File: config.mk
export PLATFORM = asap7
export DESIGN_NAME = load_store_unit
export DESIGN_NICKNAME = d
export VERILOG_FILES = /design/src/rtl/load_store_unit.sv
export SDC_FILE = /design/constraint.sdc
export NUM_CORES = 1
export LEC_CHECK = 0
export BUFFER_PORTS_ARGS = -buffer_cell BUFx4_ASAP7_75t_R
export CAP_MARGIN = 20
export CORE_AREA = 1 1 19.8 20
export CORNER = TC
export CTS_CLUSTER_SIZE = 30
export DETAILED_ROUTE_END_ITERATION = 12
export DIE_AREA = 0 0 20.8 21
export PLACE_DENSITY_LB_ADDON = 0.3
export SETUP_SLACK_MARGIN = 10.0
export SKIP_LAST_GASP = 1
export SYNTH_ARGS = -nofsm -noshare
export SYNTH_HDL_FRONTEND = slang
export SYNTH_SLANG_ARGS = --single-unit
File: constraint.sdc
# times in ps, capacitances in fF
create_clock -name clk -period 307 [get_ports clk]
set_input_delay 15.35 -clock clk [delete_from_list [all_inputs] [get_ports clk]]
set_output_delay 15.35 -clock clk [all_outputs]
set_load 1 [all_outputs]
File: src/rtl/load_store_unit.sv
// Load/store initiator between the CPU datapath and a word-organised, single-port
// DataMemory with one-cycle registered reads. Define LSU_BIG_ENDIAN_EN for big-endian lanes.
module load_store_unit #(
    parameter int data_WIDTH = 32,
    parameter int ADDR_WIDTH = 10
) (
    input  logic                  clk,
    input  logic                  rst_n,
    input  logic                  req,
    input  logic                  wr,
    input  logic [1:0]            size,
    input  logic                  unsigned_ld,
    input  logic [31:0]           addr,
    input  logic [data_WIDTH-1:0] wdata,
    output logic                  busy,
    output logic                  done,
    output logic                  err,
    output logic [data_WIDTH-1:0] rdata,
    output logic [ADDR_WIDTH-1:0] mem_address,
    output logic [data_WIDTH-1:0] mem_dataIn,
    output logic                  mem_we,
    input  logic [data_WIDTH-1:0] mem_dataOut
);

`ifdef LSU_BIG_ENDIAN_EN
    localparam bit BIG_ENDIAN = 1'b1;
`else
    localparam bit BIG_ENDIAN = 1'b0;
`endif

    localparam logic [1:0] SZ_BYTE = 2'b00;
    localparam logic [1:0] SZ_HALF = 2'b01;
    localparam logic [1:0] SZ_WORD = 2'b10;

    typedef enum logic [2:0] {
        S_IDLE,
        S_LD_WAIT,
        S_LD_CAP,
        S_RMW_WAIT,
        S_RMW_CAP,
        S_ST_WR
    } state_e;

    state_e                  state_q, state_d;
    logic                    busy_q, busy_d;
    logic                    done_q, done_d;
    logic                    err_q, err_d;
    logic [data_WIDTH-1:0]   rdata_q, rdata_d;
    logic [ADDR_WIDTH-1:0]   maddr_q, maddr_d;
    logic [data_WIDTH-1:0]   mdin_q, mdin_d;
    logic                    mwe_q, mwe_d;
    logic [1:0]              off_q, off_d;
    logic [1:0]              size_q, size_d;
    logic                    uns_q, uns_d;
    logic [data_WIDTH-1:0]   wdata_q, wdata_d;
    logic                    misaligned;

    // Bits above the DataMemory window are remapped by the memory itself.
    logic unused_addr_hi;
    assign unused_addr_hi = ^addr[31:ADDR_WIDTH+2];

    // Bit position of the addressed lane inside the 32-bit word.
    function automatic logic [4:0] lane_shift(input logic [1:0] off, input logic [1:0] sz);
        logic [4:0] sh;
        sh = 5'd0;
        if (sz == SZ_BYTE) begin
            sh = {(BIG_ENDIAN ? ~off : off), 3'b000};
        end else if (sz == SZ_HALF) begin
            sh = {(BIG_ENDIAN ? ~off[1] : off[1]), 4'b0000};
        end
        return sh;
    endfunction

    function automatic logic [31:0] extract_lane(input logic [31:0] word, input logic [1:0] off,
                                                 input logic [1:0] sz, input logic uns);
        logic [31:0] sh;
        logic [31:0] res;
        sh = word >> lane_shift(off, sz);
        case (sz)
            SZ_BYTE: res = {{24{~uns & sh[7]}}, sh[7:0]};
            SZ_HALF: res = {{16{~uns & sh[15]}}, sh[15:0]};
            default: res = word;
        endcase
        return res;
    endfunction

    function automatic logic [31:0] merge_lane(input logic [31:0] word, input logic [31:0] data,
                                               input logic [1:0] off, input logic [1:0] sz);
        logic [31:0] mask;
        logic [4:0]  sh;
        sh   = lane_shift(off, sz);
        mask = ((sz == SZ_BYTE) ? 32'h0000_00FF : 32'h0000_FFFF) << sh;
        return (word & ~mask) | ((data << sh) & mask);
    endfunction

    assign misaligned = (size == 2'b11)
                      | ((size == SZ_HALF) & addr[0])
                      | ((size == SZ_WORD) & (addr[1:0] != 2'b00));

    // NOTE: every signal gets a default before the case so no path infers a latch.
    always_comb begin
        state_d = state_q;
        done_d  = 1'b0;
        err_d   = 1'b0;
        mwe_d   = 1'b0;
        rdata_d = rdata_q;
        maddr_d = maddr_q;
        mdin_d  = mdin_q;
        off_d   = off_q;
        size_d  = size_q;
        uns_d   = uns_q;
        wdata_d = wdata_q;

        case (state_q)
            S_IDLE: begin
                if (req) begin
                    maddr_d = addr[ADDR_WIDTH+1:2];
                    off_d   = addr[1:0];
                    size_d  = size;
                    uns_d   = unsigned_ld;
                    wdata_d = wdata;
                    if (misaligned) begin
                        done_d = 1'b1;
                        err_d  = 1'b1;
                    end else if (!wr) begin
                        state_d = S_LD_WAIT;
                    end else if (size == SZ_WORD) begin
                        mdin_d  = wdata;
                        mwe_d   = 1'b1;
                        state_d = S_ST_WR;
                    end else begin
                        state_d = S_RMW_WAIT;
                    end
                end
            end
            S_LD_WAIT:  state_d = S_LD_CAP;
            S_LD_CAP: begin
                rdata_d = extract_lane(mem_dataOut, off_q, size_q, uns_q);
                done_d  = 1'b1;
                state_d = S_IDLE;
            end
            S_RMW_WAIT: state_d = S_RMW_CAP;
            S_RMW_CAP: begin
                mdin_d  = merge_lane(mem_dataOut, wdata_q, off_q, size_q);
                mwe_d   = 1'b1;
                state_d = S_ST_WR;
            end
            S_ST_WR: begin
                done_d  = 1'b1;
                state_d = S_IDLE;
            end
            default: state_d = S_IDLE;
        endcase

        busy_d = (state_d != S_IDLE);
    end

    // NOTE: sequential state uses non-blocking assignments so all registers update together.
    always_ff @(posedge clk or negedge rst_n) begin
        if (!rst_n) begin
            state_q <= S_IDLE;
            busy_q  <= 1'b0;
            done_q  <= 1'b0;
            err_q   <= 1'b0;
            rdata_q <= '0;
            maddr_q <= '0;
            mdin_q  <= '0;
            mwe_q   <= 1'b0;
            off_q   <= '0;
            size_q  <= '0;
            uns_q   <= 1'b0;
            wdata_q <= '0;
        end else begin
            state_q <= state_d;
            busy_q  <= busy_d;
            done_q  <= done_d;
            err_q   <= err_d;
            rdata_q <= rdata_d;
            maddr_q <= maddr_d;
            mdin_q  <= mdin_d;
            mwe_q   <= mwe_d;
            off_q   <= off_d;
            size_q  <= size_d;
            uns_q   <= uns_d;
            wdata_q <= wdata_d;
        end
    end

    assign busy        = busy_q;
    assign done        = done_q;
    assign err         = err_q;
    assign rdata       = rdata_q;
    assign mem_address = maddr_q;
    assign mem_dataIn  = mdin_q;
    assign mem_we      = mwe_q;

endmodule

==> impl_metrics.yaml, run 1 <==
die:
  boundaryPins: 181
  die_area_sq_um: 437
  start_util_pct: 24.5
  die-width_um: 20.8
  die_y_um: 21
  core-area_sq_um: 354
  rows: 70
clock_tree:
  root_buffer: "BUFx4"
  htreeDepth: 3
  cts.path.max_buffers: 2
  clock_latency_ps: 70
  clock-sinks: 102
  cts_tree: "done"
  clk_pin_slew_ps: 31
  cts_buffers: 9
layout:
  final_core_util_pct: 34.8
  final_area_sq_um: 123
  nets: 1107
  syn_to_final_growth_pct: 42.5
  fill_cells: 1779
  drive_gt1_share_pct: 47.3
  diodes: 0
hold_path:
  hp-class: "in2reg"
synth:
  synth_cell_types: 37
  yosysTopAreaCellShare_pct: 44.6
  yosys.area.top_type: "DFFASRHQNx1"
  synth-async-reset-ratio_pct: 100
  yosysWarningCount: 1
  synth.top_cells.by_area: "DFFASRHQNx1 (45%), AO21x1 (7.9%), INVx1 (4.3%)"
  avgSynthCellArea_sq_um: 0.144
  ys.flop_type: "DFFASRHQNx1"
  syn_area_sq_um: 86.6
  netlist_instances: 600
  yosysSeqAreaShare_pct: 44.6
  ys_seq_elements: 102
run_status:
  status: "finished clean"
drt:
  post-route-drc-count: 0
  drtIter0Drc: 184
  detail_route.first_pass.iterations: 4
  antenna_left: 0
  routed_wirelength_mm: 2.61
  vias: 7297
  post_drt_wl_per_cell_um: 2.27
  viasPerCell: 6.35
timing:
  setup_viol: 0
  setup_slack_ps: 20.7
  worst_pin_slew_ps: 124
  rsz0062_at_grt: "no"
  fin_setup_tns_ps: 0
  relSlewSlack_pct: 61.3
  finalHoldViolCount: 0
  drv_slew: 0
  fmax_ghz: 3.49
  min_period_ps: 286
  fin_skew_ps: 4.38
  hold_slack_ps: 6.06
  timing.final.crit_share_pct: 93.3
critical_path:
  cp_cell_sequence: "AND4x1, AND4x1, AOI21x1, INVx3, BUFx6f, OA211x2, AO21x2"
  crit_top_cell: "AND4x1"
  cp_num_buf_inv: 2
  timing.critical_path.slowest_stage_cell: "DFFASRHQNx1"
  path_class: "reg2reg"
  required_ps: 361
  critPathMaxFanout: 10
  critical-path-top-delay-family: "simple AND/OR/NAND/NOR gates"
  end_kind: "flop"
  startpoint_type: "flop"
  critPathArrivalTime_ps: 341
  cp_slowest_stage_delay_ps: 72
grt:
  overflow: 0
  grt_usage_pct: 7.29
  grt_max_degree: 65
  grt_pass1_vias: 6768
  grt_pass1_wl_mm: 3.83
job:
  maxCapViolCount: 0
placed_design:
  hpwl_mm: 1.92
  portBuffers: 160
  place.gp.congestion: 0.535
  pre_cts_slack_ps: 3.35
  post_dp_cell_area_sq_um: 110
power:
  p_leak_nw: 88.3
  peakVddDrop_mv: 5.67
  powerDensity_nw_per_um2: 21100
worst register-to-register path, stage delays in order, from the launching register on:
cell	delay [ps]
DFFASRHQNx1	72
AND4x1	42
AND4x1	39
AOI21x1	24
INVx3	23
BUFx6f	26
OA211x2	30
AO21x2	16
state kept, by name, indices dropped and copies added, names as in the netlist:
signal,flops
rdata,32
wdata_q,16
uns_q,1
state_q,3
mem_dataIn,32
size_q,2
mem_address,10
busy,1
off_q,2
done,1
mem_we,1
err,1
metal layers:
metal	up-vias	GRT usage, %	wire [um]
M1	2758	-	-
M2	4049	15.2	995
M3	380	15.0	1290
M4	110	2.82	213
M5	0	2.48	110
M6	0	0	0
M7	-	0	0
cell type report:
type	instances	area [sq um]	area share, %
Clock buffer	15	1.92	1.56
Clock inverter	1	0.0875	0.0709
Inverter	91	4.11	3.33
Multi-Input combinational cell	365	40.0	32.4
Sequential cell	102	38.7	31.3
Tap cell	140	4.08	3.31
Tie cell	102	4.46	3.61
Timing Repair Buffer	333	30.1	24.4
path summary, 6_finish.rpt:
check	from	end	slack (ps)	cells past startpoint
hold reg to reg	rdata[23]	rdata[23]	56	1
hold / removal	wdata[11]	wdata_q[11]	6	4
setup / recovery	state_q[0]	mem_dataIn[31]	21	7
max in group asynchronous	rst_n	mem_address[8]	233	5
min in group asynchronous	rst_n	mem_dataIn[14]	18	5
setup reg to reg	state_q[0]	mem_dataIn[31]	21	7
logic make-up after synthesis:
family                 after synthesis  share of synthesized area, %
AO/OA/AOI/OAI                      214                          30.5
AND/OR/NAND/NOR                    151                          15.6
buffers and inverters              132                          9.17
flip-flops                         102                          44.6
other                                1                        0.0505
Yosys cell counts (all sizes together), types with 15 or more instances:
library cell / number
INV: 91
OA211: 18
OR2: 24
AOI22: 16
AO21: 89
BUF: 41
AO221: 15
AND2: 24
NAND2: 30
AOI211: 16
AND3: 18
NOR2: 41
DFFASRHQN: 102
OA21: 15
placed cells by master, fill, tap and decap left out, drive strengths merged, types with 10 or more instances in the layout:
cell | Yosys | final
OA21 | 15 | 15
NOR2 | 41 | 41
AOI22 | 16 | 16
OR2 | 24 | 24
TIEHI | 1 | 102
AOI211 | 16 | 16
OA211 | 18 | 18
INV | 91 | 92
AO221 | 15 | 15
AO21 | 89 | 89
AND3 | 18 | 18
AND2 | 24 | 24
OA31 | 10 | 10
BUF | 41 | 348
DFFASRHQN | 102 | 102
NAND2 | 30 | 30
repair_timing:
action,CTS,global route
cloned,0,0
hold buffers,127,13
endpoints found under the setup margin,26,17
pin swaps,1,0
hold endpoints to repair,126,13
setup buffers,8,4
per-stage QoR:
step	std cells	power [W]
floorplan	701	0.00188
global placement	981	0.00228
detailed placement	981	0.00228
CTS	1132	0.00261
global route	1149	0.00272
finish	1149	0.00261
report_power, final:
group          internal (W)  total [W]  switching, W
Sequential         0.000674   0.000800      0.000125
Combinational      0.000815    0.00155      0.000738
Clock              0.000118   0.000253      0.000135
Total               0.00161    0.00261      0.000999
No activity file was read; power rests on OpenSTA's default activity.
==> run 2, diff against run 1 <==
--- a/config.mk
+++ b/config.mk
@@ -7,11 +7,12 @@
 export LEC_CHECK = 0
 export BUFFER_PORTS_ARGS = -buffer_cell BUFx4_ASAP7_75t_R
 export CAP_MARGIN = 20
-export CORE_AREA = 1 1 19.8 20
+export CORE_AREA = 1.2 1.2 20 20.2
 export CORNER = TC
 export CTS_CLUSTER_SIZE = 30
 export DETAILED_ROUTE_END_ITERATION = 12
-export DIE_AREA = 0 0 20.8 21
+export DIE_AREA = 0 0 21.2 21.4
+export HOLD_SLACK_MARGIN = 10.0
 export PLACE_DENSITY_LB_ADDON = 0.3
 export SETUP_SLACK_MARGIN = 10.0
 export SKIP_LAST_GASP = 1
==> run 2 against run 1 <==
Maximum frequency shrank 1.2%; clock skew grew 1.4 ps; core utilization is 1.4 points higher; clock power about the same; setup slack lost 3.4 ps; clock-buffer cell count unchanged; sequential power rose by 0.6%; final area increased by 2.6%; flip-flop and latch count stayed put; largest power group unchanged; combinational power increased by 4%; final cell count is 3.7% higher; first-iteration DRC count fell by 11%; critical path type unchanged.
==> impl_metrics.yaml, run 2 (synthesized netlist as in run 1, its figures left out) <==
power:
  total_power_w: 0.00268
  powerDensity_nw_per_um2: 21100
  peakVddDrop_mv: 5.97
  p_leak_nw: 91.5
layout:
  drive_gt1_share_pct: 49.5
  final_core_util_pct: 36.3
  syn_to_final_growth_pct: 46.2
  nets: 1151
  final_common_cell: "BUFx2"
  final_cell_mix: "BUFx2 (190), BUFx4 (169), DFFASRHQNx1 (102), TIEHIx1 (102), INVx1 (85)"
  diodes: 0
timing:
  min_period_ps: 290
  timing.final.crit_share_pct: 94.4
  fin_setup_tns_ps: 0
  setup_viol: 0
  fin_skew_ps: 5.74
  rsz0062_at_grt: "no"
  drv_slew: 0
  relSlewSlack_pct: 51.2
  worst_pin_slew_ps: 156
  finalHoldViolCount: 0
  fmax_ghz: 3.45
grt:
  grt_usage_pct: 7.42
  busiest_layer: "M2"
  grt_max_degree: 65
  overflow: 0
  grt_use_m3_pct: 15.0
  grt_pass1_vias: 7260
  m4_usage_pct: 2.93
  m2_usage_pct: 15.9
  grt_pass1_wl_mm: 4.10
placed_design:
  place.gp.congestion: 0.533
  portBuffers: 160
  hpwl_mm: 1.96
die:
  boundaryPins: 181
  core-area_sq_um: 349
  die-width_um: 21.2
  die_area_sq_um: 454
  die_y_um: 21.4
  rows: 69
  start_util_pct: 24.8
critical_path:
  critPathMaxFanout: 33
  required_ps: 373
  startpoint_type: "flop"
  end_kind: "flop"
  critPathArrivalTime_ps: 356
  path_class: "reg2reg"
drt:
  post_drt_wl_per_cell_um: 2.31
  drtIter0Drc: 164
  detail_route.first_pass.iterations: 4
  viasPerCell: 6.37
  vias: 7587
  routed_wirelength_mm: 2.75
  wl_m4_um: 235
  post-route-drc-count: 0
  wl_m2_mm: 1.04
  antenna_left: 0
  wl_m3_mm: 1.35
job:
  maxCapViolCount: 0
clock_tree:
  root_buffer: "BUFx4"
  clk_pin_slew_ps: 34
  htreeDepth: 3
  cts_tree: "done"
  clock_latency_ps: 72
  cts.path.max_buffers: 2
  clock-sinks: 102
  cts_buffers: 9
run_status:
  status: "finished clean"
hold_path:
  hp-class: "in2async"
-- run 2: changes by cell type in the layout (fill, tap and decap cells not counted), moves of 2 or more --
cell	before	now
BUFx2	140	190
BUFx6f	10	7
BUFx10	2	4
BUFx3	23	18
-- run 2: final timing paths --
kind	from	to	slack [ps]	depth (start not counted)
max	state_q[2]	mem_dataIn[17]	17	6
min	rst_n	mem_dataIn[27]	13	5
max reg2reg	state_q[2]	mem_dataIn[17]	17	6
min reg2reg	rdata[7]	rdata[7]	55	1
max in group asynchronous	rst_n	rdata[22]	231	5
min in group clk	mem_dataOut[23]	rdata[23]	14	5
-- run 2: worst max-delay path, stage by stage (launching register included) --
cell         delay, ps
DFFASRHQNx1         79
AND4x1              44
AND4x1              40
AOI21x1             21
BUFx10              38
AND2x2              30
AO21x1              22
-- run 2: metal layers --
metal / vias to the layer above / share of wire, %
M2: 4219 / 38
M3: 423 / 49
M7: - / 0
M1: 2846 / -
M5: 0 / 4.3
M6: 0 / 0
M4: 99 / 8.5
-- run 2: where the power goes --
part           leakage [nW]  internal (W)  switching [W]
clock                  2.58      0.000118       0.000139
combinational          71.4      0.000861       0.000753
sequential             17.5      0.000674       0.000131
total                  91.5       0.00165        0.00102
-- run 2: what timing repair did --
action	in CTS	in global routing
hold buffers	187	3
setup buffers	0	4
setup endpoints to repair	0	32
endpoints found under the hold margin	138	3
-- run 2: cell type report --
cell class | instances | area [sq um]
clock inverters | 1 | 0.0875
fillers | 1799 | 222
multi-input cells | 365 | 40.0
well taps | 138 | 4.02
clock buffers | 15 | 1.92
tie cells | 102 | 4.46
repair buffers | 377 | 33.3
inverters | 91 | 4.13
flip-flops and latches | 102 | 38.7
-- run 2: metrics by stage --
stage	std cells	area (sq um)	hold slack, ps	setup slack, ps
after floorplan	701	91.0	-5.81	32.5
after global placement	981	110	47.5	17.7
after detailed placement	981	110	47.8	16.1
after CTS	1184	126	10.0	10.3
after global routing	1191	127	10.1	10.3
final	1191	127	13.1	17.3
==> run 3, diff against run 2 <==
--- a/config.mk
+++ b/config.mk
@@ -14,7 +14,7 @@
 export DIE_AREA = 0 0 21.2 21.4
 export HOLD_SLACK_MARGIN = 10.0
 export PLACE_DENSITY_LB_ADDON = 0.3
-export SETUP_SLACK_MARGIN = 10.0
+export SETUP_SLACK_MARGIN = 5.0
 export SKIP_LAST_GASP = 1
 export SYNTH_ARGS = -nofsm -noshare
 export SYNTH_HDL_FRONTEND = slang
==> constraint.sdc (replaced) <==
# times in ps, capacitances in fF
create_clock -name clk -period 307 [get_ports clk]
set_input_delay 0 -clock clk [delete_from_list [all_inputs] [get_ports clk]]
set_output_delay 0 -clock clk [all_outputs]
set_load 1 [all_outputs]
==> run 3 against run 2 <==
Non-clock buffer count grew 73; critical path depth grew 1; core utilization grew 1.6 points; highest routed layer unchanged; largest power group unchanged; register-to-register slack lost 8 ps.
==> impl_metrics.yaml, run 3 (synthesized netlist as in run 1, its figures left out) <==
clock_tree:
  clock_latency_ps: 69
  clock-sinks: 102
  cts_tree: "done"
  htreeDepth: 3
  cts_buffers: 9
  root_buffer: "BUFx4"
  cts.path.max_buffers: 2
  clk_pin_slew_ps: 31
grt:
  grt_usage_pct: 7.23
  overflow: 0
  grt_max_degree: 65
  grt_pass1_wl_mm: 4.03
  grt_pass1_vias: 7131
timing:
  setup_viol: 0
  fmax_ghz: 3.36
  drv_slew: 0
  worst_pin_slew_ps: 134
  fin_setup_tns_ps: 0
  finalHoldViolCount: 0
  fin_skew_ps: 5.37
  rsz0062_at_grt: "yes"
  timing.final.crit_share_pct: 97.0
  relSlewSlack_pct: 58.3
  min_period_ps: 298
critical_path:
  critPathMaxFanout: 11
  cp_cell_sequence: "INVx1, BUFx3, AO22x1, BUFx3, NOR2x1, OA21x2, AO221x1"
  crit_top_cell: "BUFx3"
  path_class: "reg2reg"
  cp_slowest_stage_delay_ps: 73
  required_ps: 374
  critPathArrivalTime_ps: 365
  timing.critical_path.slowest_stage_cell: "DFFASRHQNx1"
  end_kind: "flop"
  reg2reg_slack_ps: 9
  startpoint_type: "flop"
power:
  p_int_w: 0.00169
  p_leak_nw: 96.8
  clkPwrFrac_pct: 9.4
  power_frac_comb_pct: 61.0
  p_switching_w: 0.00104
  powerDensity_nw_per_um2: 20700
  switching_share_pct: 38.1
  total_power_w: 0.00273
  pwr-share-seq_pct: 29.6
  peakVddDrop_mv: 6.16
layout:
  fill_cells: 1769
  diodes: 0
  nets: 1225
  syn_to_final_growth_pct: 52.5
  drive_gt1_share_pct: 52.7
  final_cell_mix: "BUFx2 (258), BUFx4 (169), DFFASRHQNx1 (102), TIEHIx1 (102), INVx1 (85)"
  multi_input_area_sq_um: 40.2
  final_common_cell: "BUFx2"
  seqCellArea_sq_um: 38.7
job:
  maxCapViolCount: 0
die:
  core-area_sq_um: 349
  boundaryPins: 181
  die-width_um: 21.2
  start_util_pct: 24.8
  die_area_sq_um: 454
  die_y_um: 21.4
  rows: 69
drt:
  routed_wirelength_mm: 2.82
  vias: 7998
  viasPerCell: 6.32
  detail_route.first_pass.iterations: 4
  post_drt_wl_per_cell_um: 2.23
  drtIter0Drc: 167
  antenna_left: 0
  post-route-drc-count: 0
hold_path:
  hp-class: "in2reg"
placed_design:
  hpwl_mm: 1.96
  place.gp.congestion: 0.531
  portBuffers: 160
run_status:
  status: "finished clean"
==> run 3: cell count changes in the layout (fill, tap and decap cells not counted), sizes merged <==
cell | before | now
AO22 | 1 | 2
BUF | 392 | 465
==> run 3: area by class of cell <==
class	instances	area share (%)
flip-flops and latches	102	29.3
well taps	138	3.05
multi-input cells	366	30.4
tie cells	102	3.38
clock inverters	1	0.0662
clock buffers	15	1.51
repair buffers	450	29.2
inverters	91	3.11
==> run 3: power groups by stage <==
| stage | Combinational (W) | Sequential (W) | Clock [W] |
|---|---|---|---|
| global placement | 0.00146 | 0.000822 | 0 |
| CTS | 0.00161 | 0.000810 | 0.000262 |
| global route | 0.00175 | 0.000820 | 0.000274 |
| detailed placement | 0.00146 | 0.000822 | 0 |
| floorplan | 0.00108 | 0.000795 | 0 |
| finish | 0.00167 | 0.000808 | 0.000258 |
==> run 3: worst max-delay path: cells and delay by family, from the launching register on <==
family / cells / cell delay (ps)
flip-flops: 1 / 73
AO/OA/AOI/OAI: 3 / 121
buffers and inverters: 3 / 90
AND/OR/NAND/NOR: 1 / 9
==> run 3: metal layers <==
layer  wire length, um  global-route usage, %  share of wire (%)  vias to the layer above
M4                 212                   2.40                7.5                      103
M1                   -                      -                  -                     2997
M7                   0                      0                  0                        -
M6                   0                      0                  0                        0
M3                1400                   14.7                 49                      436
M5                 118                   2.49                4.2                        0
M2                1090                   15.7                 39                     4462
==> run 3: per-stage QoR <==
step	setup slack [ps]	utilization [%]	area, sq um	hold slack (ps)	std cells
after CTS	5.77	36.3	127	-7.70	1195
after detailed placement	8.56	31.5	110	31.8	979
after global placement	10.7	31.5	110	31.3	979
after global routing	1.29	37.8	132	9.99	1265
after floorplan	32.5	-	91.0	-21.2	701
final	9.16	37.8	132	14.0	1265
==> run 3: timing repair <==
| action | CTS | global route |
|---|---|---|
| setup buffers | 0 | 10 |
| setup endpoints to repair | 0 | 37 |
| hold buffers | 200 | 59 |
| endpoints found under the hold margin | 163 | 61 |
==> run 3: worst paths after layout <==
| path | startpoint | end | depth (start not counted) |
|---|---|---|---|
| min in group asynchronous | rst_n | mem_dataIn[0] | 6 |
| worst min-delay path | wdata[18] | mem_dataIn[18] | 5 |
| worst min register to register | rdata[7] | rdata[7] | 1 |
| worst max register to register | off_q[0] | mem_dataIn[7] | 7 |
| max in group asynchronous | rst_n | rdata[0] | 6 |
| worst max-delay path | off_q[0] | mem_dataIn[7] | 7 |
